`config.mk`:
```
export PLATFORM = asap7
export DESIGN_NAME = cla48_mp_sequencer
export DESIGN_NICKNAME = d
export VERILOG_FILES = /design/src/rtl/cla48_mp_sequencer.sv
export SDC_FILE = /design/constraint.sdc
export NUM_CORES = 1
export LEC_CHECK = 0
export ABC_AREA = 1
export BUFFER_PORTS_ARGS = -buffer_cell BUFx4_ASAP7_75t_R
export CAP_MARGIN = 15
export CORE_MARGIN = 1.5
export CORE_UTILIZATION = 59
export CORNER = TC
export DETAILED_ROUTE_END_ITERATION = 16
export PLACE_DENSITY = 0.82
export SYNTH_ARGS = -nofsm -noshare
export SYNTH_HDL_FRONTEND = slang
export SYNTH_HIERARCHICAL = 1
export SYNTH_MINIMUM_KEEP_SIZE = 0
export SYNTH_SLANG_ARGS = --single-unit
export TNS_END_PERCENT = 10
```
`constraint.sdc`:
```
# times in ps, capacitances in fF
create_clock -name i_clk -period 850 [get_ports i_clk]
set_input_delay 85 -clock i_clk [delete_from_list [all_inputs] [get_ports i_clk]]
set_output_delay 85 -clock i_clk [all_outputs]
set_load 10 [all_outputs]
```
`src/rtl/cla48_mp_sequencer.sv`:
```
// Multi-precision add/subtract sequencer: one 48-bit carry-lookahead adder walked over NWORDS limbs.
// Optional macro MPSEQ_OVF_EN adds the o_ovf two's-complement overflow output.

module cla_48bit (
  input  logic [47:0] a,
  input  logic [47:0] b,
  input  logic        c_in,
  output logic [47:0] sum,
  output logic        c_out
);

  // 4-bit lookahead groups; group carries chained across the 12 groups.
  function automatic logic [48:0] cla_add(input logic [47:0] x, input logic [47:0] y,
                                          input logic ci);
    logic [47:0] g;
    logic [47:0] p;
    logic [47:0] c;
    logic [12:0] gc;
    logic        gg;
    logic        pp;
    g  = x & y;
    p  = x ^ y;
    c  = '0;
    gc = '0;
    gc[0] = ci;
    for (int k = 0; k < 12; k++) begin
      c[4*k]   = gc[k];
      c[4*k+1] = g[4*k] | (p[4*k] & gc[k]);
      c[4*k+2] = g[4*k+1] | (p[4*k+1] & g[4*k]) | (p[4*k+1] & p[4*k] & gc[k]);
      c[4*k+3] = g[4*k+2] | (p[4*k+2] & g[4*k+1]) | (p[4*k+2] & p[4*k+1] & g[4*k])
               | (p[4*k+2] & p[4*k+1] & p[4*k] & gc[k]);
      gg = g[4*k+3] | (p[4*k+3] & g[4*k+2]) | (p[4*k+3] & p[4*k+2] & g[4*k+1])
         | (p[4*k+3] & p[4*k+2] & p[4*k+1] & g[4*k]);
      pp = p[4*k+3] & p[4*k+2] & p[4*k+1] & p[4*k];
      gc[k+1] = gg | (pp & gc[k]);
    end
    return {gc[12], p ^ c};
  endfunction

  assign {c_out, sum} = cla_add(a, b, c_in);

endmodule

module cla48_mp_sequencer #(
  parameter int NWORDS = 2
) (
  input  logic                 i_clk,
  input  logic                 i_rst,
  input  logic                 i_req_valid,
  output logic                 o_req_ready,
  input  logic                 i_op_sub,
  input  logic                 i_cin,
  input  logic [NWORDS*48-1:0] i_a,
  input  logic [NWORDS*48-1:0] i_b,
  output logic                 o_rsp_valid,
  input  logic                 i_rsp_ready,
  output logic [NWORDS*48-1:0] o_sum,
  output logic                 o_cout,
  output logic                 o_busy
`ifdef MPSEQ_OVF_EN
  ,
  output logic                 o_ovf
`endif
);

  localparam int W  = NWORDS * 48;
  localparam int IW = (NWORDS > 1) ? $clog2(NWORDS) : 1;
  localparam logic [IW-1:0] LAST = IW'(NWORDS - 1);

  typedef enum logic [1:0] {
    IDLE = 2'd0,
    RUN  = 2'd1,
    DONE = 2'd2
  } state_t;

  state_t        state;
  logic [W-1:0]  a_q;
  logic [W-1:0]  b_q;
  logic [W-1:0]  sum_q;
  logic          carry_q;
  logic          cout_q;
  logic [IW-1:0] idx;
  logic [47:0]   limb_a;
  logic [47:0]   limb_b;
  logic [47:0]   limb_sum;
  logic          limb_cout;

  assign limb_a = a_q[idx*48 +: 48];
  assign limb_b = b_q[idx*48 +: 48];

  cla_48bit u_cla (
    .a    (limb_a),
    .b    (limb_b),
    .c_in (carry_q),
    .sum  (limb_sum),
    .c_out(limb_cout)
  );

`ifdef MPSEQ_OVF_EN
  logic ovf_q;
`endif

  // B is stored pre-inverted for subtract so RUN never needs to know the op.
  always_ff @(posedge i_clk) begin
    if (i_rst) begin
      state   <= IDLE;
      idx     <= '0;
      carry_q <= 1'b0;
      sum_q   <= '0;
      cout_q  <= 1'b0;
      a_q     <= '0;
      b_q     <= '0;
`ifdef MPSEQ_OVF_EN
      ovf_q   <= 1'b0;
`endif
    end else begin
      case (state)
        IDLE: begin
          if (i_req_valid) begin
            a_q     <= i_a;
            b_q     <= i_op_sub ? ~i_b : i_b;
            carry_q <= i_op_sub ? 1'b1 : i_cin;
            idx     <= '0;
            sum_q   <= '0;
            state   <= RUN;
          end
        end
        RUN: begin
          sum_q[idx*48 +: 48] <= limb_sum;
          carry_q             <= limb_cout;
          if (idx == LAST) begin
            cout_q <= limb_cout;
`ifdef MPSEQ_OVF_EN
            ovf_q  <= (a_q[W-1] == b_q[W-1]) && (limb_sum[47] != a_q[W-1]);
`endif
            idx    <= '0;
            state  <= DONE;
          end else begin
            idx <= idx + 1'b1;
          end
        end
        DONE: begin
          if (i_rsp_ready) state <= IDLE;
        end
        default: state <= IDLE;
      endcase
    end
  end

  assign o_req_ready = (state == IDLE);
  assign o_busy      = (state != IDLE);
  assign o_rsp_valid = (state == DONE);
  assign o_sum       = sum_q;
  assign o_cout      = cout_q;
`ifdef MPSEQ_OVF_EN
  assign o_ovf       = ovf_q;
`endif

endmodule

```
==> results.sh, run 1 <==
export IMPL_status="complete, but fails checks"
export IMPL_wl_per_cell_um=2.29
export IMPL_die_y_um=23.9
export IMPL_vdd_drop_max_v=0.00186
export IMPL_nFillCells=2209
export IMPL_setup_tns_ps=0
export IMPL_period_share_pct=88.3
export IMPL_crit_path_end_kind="register"
export IMPL_max_clock_freq_mhz=1330
export IMPL_fp_dieW_um=23.9
export IMPL_rr_worst_depth=20
export IMPL_design_area_um2=292
export IMPL_ys_top_cells_by_area="DFFHQNx1, AOI21x1, NAND2x1"
export IMPL_cts_tree="done"
export IMPL_multi_input_area_um2=151
export IMPL_layout_drive_gt1_share_pct=35.9
export IMPL_grt_max_degree=161
export IMPL_hold_depth=2
export IMPL_port_buffers=297
export IMPL_min_period_ps=751
export IMPL_synthCells=1990
export IMPL_setup_viol=0
export IMPL_gp_congestion=0.587
export IMPL_syn_cell_area_um2=257
export IMPL_cts_htree_levels=2
export IMPL_n_antenna_cell=0
export IMPL_drtIter0Drc=374
export IMPL_avgSynthCellArea_um2=0.129
export IMPL_worst_pin_slew_ps=333
export IMPL_clockBufferDepth=3
export IMPL_grt_usage_pct=11.4
export IMPL_drc_errors=0
export IMPL_avgViaCountPerCell=7.14
export IMPL_stdcell_count=2375
export IMPL_relSlewSlack_pct=-4.08
export IMPL_synthFlopType="DFFHQNx1"
export IMPL_drt_first_pass_iters=4
export IMPL_start_util_pct=60.2
export IMPL_startpoint_type="register"
export IMPL_final_common_cell="NAND2x1"
export IMPL_cts_sinks=293
export IMPL_ioPinCount=298
export IMPL_power_leakage_nw=253
export IMPL_postPlaceCellArea_um2=283
export IMPL_cts_resized_gates=0
export IMPL_ant_nets=0
export IMPL_post_dp_hpwl_um=4130
export IMPL_cp_arrival_ps=838
export IMPL_cap_violations=0
export IMPL_core_rowCount=76
export IMPL_rsz0062_at_grt="false"
export IMPL_routed_wl_um=5440
export IMPL_holdCritPathClass="in -> reg"
export IMPL_postCtsSetupBuffers=0
export IMPL_violations="max-slew violations"
export IMPL_yosysWarnings=33
export IMPL_area_growth_pct=13.3
export IMPL_mostFrequentLayoutCells="NAND2x1, AOI21x1, BUFx4, DFFHQNx1, INVx1"
export IMPL_nNetsFinal=2427
export IMPL_synth_top_area_share_pct=33.2
export IMPL_grt_pass1_vias=15600
export IMPL_cts_root_buffer="BUFx4"
export IMPL_drv_slew=37
export IMPL_yosysUniqueCellTypes=38
export IMPL_final_hold_violation_count=0
export IMPL_grt_pass1_wl_um=8350
export IMPL_critical_path_class="reg -> reg"
export IMPL_path_clk_slew_ps=16
export IMPL_synth_top_cell_by_area="DFFHQNx1"
export IMPL_via_count=16900
export IMPL_crit_path_max_fanout=53
export IMPL_synthArstFlopShare_pct=0
export IMPL_seqCellArea_um2=85.5
export IMPL_hold_buffers=0
export IMPL_pwr_density_cell_mw_per_mm2=4400
export IMPL_clock_skew_ps=6.94
export IMPL_place_inst=2315
export IMPL_core_um2=428
export IMPL_required_ps=937
export IMPL_synth_seq_cells=293
export IMPL_grt_overflow_total=0
export IMPL_syn_nets=2216
export IMPL_die_area_um2=571
export IMPL_cts_made_buffers=36
export IMPL_clkLatencyLatePin_ps=99
export IMPL_seq_area_frac_synth_pct=33.2
## power by group
part	internal, mW	leakage [nW]	switching, mW
Sequential	0.460	65.8	0.0251
Clock	0.185	11.2	0.145
Combinational	0.199	176	0.269
Total	0.844	253	0.440
## layout make-up
type                       instances  share of cell area, %
tap                              152                   1.52
clock buffer                      59                   2.93
timing repair buffer             311                   11.0
sequential                       293                   29.3
inverter                         226                   3.51
clock inverter                     1                 0.0250
multi-input combinational       1333                   51.7
## per-stage QoR
step / util [%] / power [mW] / hold WS, ps / setup slack [ps]
floorplan: - / 0.885 / 63.1 / 202
global placement: 66.2 / 0.961 / 64.4 / 162
detailed placement: 66.2 / 0.965 / 64.3 / 147
CTS: 68.2 / 1.29 / 12.0 / 141
global route: 68.2 / 1.32 / 7.60 / 94.6
finish: 68.2 / 1.28 / 17.1 / 99.3
## Yosys cell counts, types with 2 or more instances
| master | count |
|---|---|
| OR3x1 | 5 |
| XNOR2x2 | 99 |
| AOI221x1 | 3 |
| BUFx6f | 3 |
| DFFHQNx1 | 293 |
| BUFx2 | 98 |
| AOI21x1 | 307 |
| NAND3x2 | 2 |
| NOR2x1 | 25 |
| NOR2x2 | 2 |
| OA21x2 | 106 |
| AO21x1 | 7 |
| NOR3x1 | 2 |
| BUFx3 | 29 |
| INVx2 | 11 |
| NAND3x1 | 102 |
| BUFx4 | 5 |
| NAND2x1 | 308 |
| XOR2x2 | 44 |
| BUFx4f | 3 |
| INVx1 | 212 |
| FAx1 | 28 |
| NAND2x2 | 3 |
| MAJx2 | 9 |
| AND2x2 | 139 |
| AND3x1 | 111 |
| OAI21x1 | 22 |
| XOR2x1 | 2 |
## cells by family (layout without fill, tap and decap cells)
family                     after synthesis  after routing  synth area share, %
adders and majority gates               37             37                 2.68
buffers and inverters                  364            597                 8.22
AOI/OAI and AO/OA                      448            448                 19.7
and+or+nand+nor                        703            703                 27.1
xor gates and xnor gates               145            145                 9.04
DFF                                    293            293                 33.2
## critical path, stage by stage, from the launching register on
cell	delay [ps]
DFFHQNx2	83
INVx5	50
BUFx10	60
AOI21x1	45
XOR2x1	34
AND3x2	36
INVx1	11
OA21x2	28
OAI21x1	20
INVx2	14
AOI21x1	18
OAI21x1	17
AOI21x1	20
OAI21x1	18
AOI21x1	24
OAI21x1	23
NAND2x2	18
FAx1	25
FAx1	73
NAND2x1	30
AOI21x1	15
## per-layer routing
metal | wire length [um] | up-vias | global-route usage [%]
M7 | 0 | - | 0
M6 | 0 | 0 | 0
M5 | 255 | 0 | 3.34
M4 | 682 | 209 | 4.22
M3 | 2270 | 991 | 19.3
M2 | 2230 | 9069 | 29.4
M1 | - | 6677 | -
## final timing paths
kind                                                to  slack, ps                 start
worst max register to register  o_sum[89]$_SDFFE_PP0P_         99      idx$_SDFFE_PP0P_
worst max-delay path            o_sum[89]$_SDFFE_PP0P_         99      idx$_SDFFE_PP0P_
worst min-delay path              a_q[20]$_SDFFE_PP0P_         17               i_a[20]
worst min register to register    b_q[36]$_SDFFE_PP0P_         65  b_q[36]$_SDFFE_PP0P_
## registers in the layout, summed over array words and instances, names as in the netlist
| name | cells |
|---|---|
| carry_q | 1 |
| b_q | 96 |
| state | 2 |
| o_sum | 96 |
| a_q | 96 |
| o_cout | 1 |
| idx | 1 |
Note: power is estimated with default switching activity, not from simulation.
==> inputs of run 2 (changes only) <==
--- a/config.mk
+++ b/config.mk
@@ -13,6 +13,7 @@
 export CORNER = TC
 export DETAILED_ROUTE_END_ITERATION = 16
 export PLACE_DENSITY = 0.82
+export REMOVE_ABC_BUFFERS = 1
 export SYNTH_ARGS = -nofsm -noshare
 export SYNTH_HDL_FRONTEND = slang
 export SYNTH_HIERARCHICAL = 1
==> results.sh, run 2 (synthesis results as in run 1) <==
export IMPL_m4_usage_pct=3.70
export IMPL_die_area_um2=571
export IMPL_use_m2_pct=26.3
export IMPL_avgViaCountPerCell=7.10
export IMPL_area_growth_pct=14.3
export IMPL_required_ps=935
export IMPL_crit_path_end_kind="register"
export IMPL_setup_tns_ps=0
export IMPL_grt_util_m3_pct=23.0
export IMPL_cts_root_buffer="BUFx4"
export IMPL_design_area_um2=294
export IMPL_clkLatencyLatePin_ps=99
export IMPL_grt_usage_pct=11.5
export IMPL_hold_buffers=0
export IMPL_startpoint_type="register"
export IMPL_switching_share_pct=33.6
export IMPL_fp_dieW_um=23.9
export IMPL_min_period_ps=760
export IMPL_relSlewSlack_pct=16.1
export IMPL_drtIter0Drc=325
export IMPL_power_total_mw=1.30
export IMPL_rr_startpoint="idx$_SDFFE_PP0P_"
export IMPL_internal_power_uw=864
export IMPL_holdCritPathClass="in -> reg"
export IMPL_final_util_pct=68.8
export IMPL_power_frac_seq_pct=37.3
export IMPL_setup_ws_ps=90.3
export IMPL_hold_start="i_a[77]"
export IMPL_grt_overflow_total=0
export IMPL_die_y_um=23.9
export IMPL_cts_sinks=293
export IMPL_m2_length_um=2060
export IMPL_core_um2=428
export IMPL_wl_m3_um=2570
export IMPL_grt_pass1_vias=16200
export IMPL_max_clock_freq_mhz=1320
export IMPL_path_clk_slew_ps=16
export IMPL_critical_path_class="reg -> reg"
export IMPL_ant_nets=0
export IMPL_grt_busiest_layer="M2"
export IMPL_core_rowCount=76
export IMPL_rsz0062_at_grt="false"
export IMPL_p_sw_uw=437
export IMPL_drt_first_pass_iters=6
export IMPL_drv_slew=0
export IMPL_ioPinCount=298
export IMPL_mostFrequentLayoutCells="NAND2x1, AOI21x1, BUFx4, DFFHQNx1, INVx1"
export IMPL_layout_drive_gt1_share_pct=36.2
export IMPL_start_util_pct=60.2
export IMPL_cap_violations=0
export IMPL_clock_power_share_pct=27.0
export IMPL_postPlaceCellArea_um2=283
export IMPL_status="finished clean"
export IMPL_worst_pin_slew_ps=269
export IMPL_hold_depth=2
export IMPL_postCtsSetupBuffers=0
export IMPL_nNetsFinal=2432
export IMPL_rr_worst_depth=21
export IMPL_n_antenna_cell=0
export IMPL_final_hold_violation_count=0
export IMPL_post_dp_hpwl_um=3840
export IMPL_gp_congestion=0.581
export IMPL_place_inst=2314
export IMPL_setup_viol=0
export IMPL_place_ws_ps=132
export IMPL_drc_errors=0
export IMPL_crit_path_max_fanout=75
export IMPL_stdcell_count=2387
export IMPL_clockBufferDepth=3
export IMPL_cts_made_buffers=38
export IMPL_final_common_cell="NAND2x1"
export IMPL_vdd_drop_max_v=0.00209
export IMPL_grt_pass1_wl_um=8530
export IMPL_pwr_density_cell_mw_per_mm2=4420
export IMPL_combPwrFrac_pct=35.7
export IMPL_cts_htree_levels=2
export IMPL_cp_arrival_ps=845
export IMPL_cts_tree="done"
export IMPL_holdWs_ps=15.9
export IMPL_wl_m4_um=584
export IMPL_grt_max_degree=166
export IMPL_port_buffers=297
export IMPL_power_leakage_nw=257
export IMPL_cts_resized_gates=0
export IMPL_clock_skew_ps=7.89
export IMPL_period_share_pct=89.4
export IMPL_via_count=16900
export IMPL_wl_per_cell_um=2.29
export IMPL_crit_start="idx$_SDFFE_PP0P_"
export IMPL_routed_wl_um=5470
[run 2: cell count changes in the layout (fill, tap and decap cells not counted), sizes merged]
cell and delta:
BUF +13, INV -1
[run 2: cell type report]
type,count,area [um^2]
multi-input cells,1333,151
fillers,2236,134
flip-flops and latches,293,85.5
repair buffers,314,33.6
inverters,226,10.3
clock buffers,69,9.51
well taps,152,4.43
[run 2: path summary, 6_finish.rpt]
| check | end | slack (ps) |
|---|---|---|
| hold reg to reg | b_q[29]$_SDFFE_PP0P_ | 65 |
| setup / recovery | o_sum[89]$_SDFFE_PP0P_ | 90 |
| hold / removal | a_q[77]$_SDFFE_PP0P_ | 16 |
| setup reg to reg | o_sum[89]$_SDFFE_PP0P_ | 90 |
[run 2: power groups by stage]
stage	registers [mW]	clock network (mW)	logic, mW
final	0.486	0.351	0.464
after global placement	0.498	0	0.456
after detailed placement	0.498	0	0.460
after global routing	0.487	0.368	0.483
after CTS	0.486	0.354	0.461
after floorplan	0.496	0	0.399
[run 2: worst max-delay path, cell delays in order (launching register included)]
cell,delay (ps)
DFFHQNx2,101
BUFx3,66
AND2x2,63
AOI21x1,21
INVx2,18
NAND2x1,15
AND3x2,34
INVx1,9
OA21x2,27
OAI21x1,20
INVx2,14
AOI21x1,20
OAI21x1,17
AOI21x1,20
OAI21x1,18
AOI21x1,21
OAI21x1,23
NAND2x2,20
FAx1,25
FAx1,72
NAND2x1,31
AOI21x1,17
[run 2: metal layers]
layer,share of wire [%],up-vias
M4,11,211
M5,4.6,0
M6,0,0
M1,-,6697
M3,47,904
M2,38,9132
M7,0,-
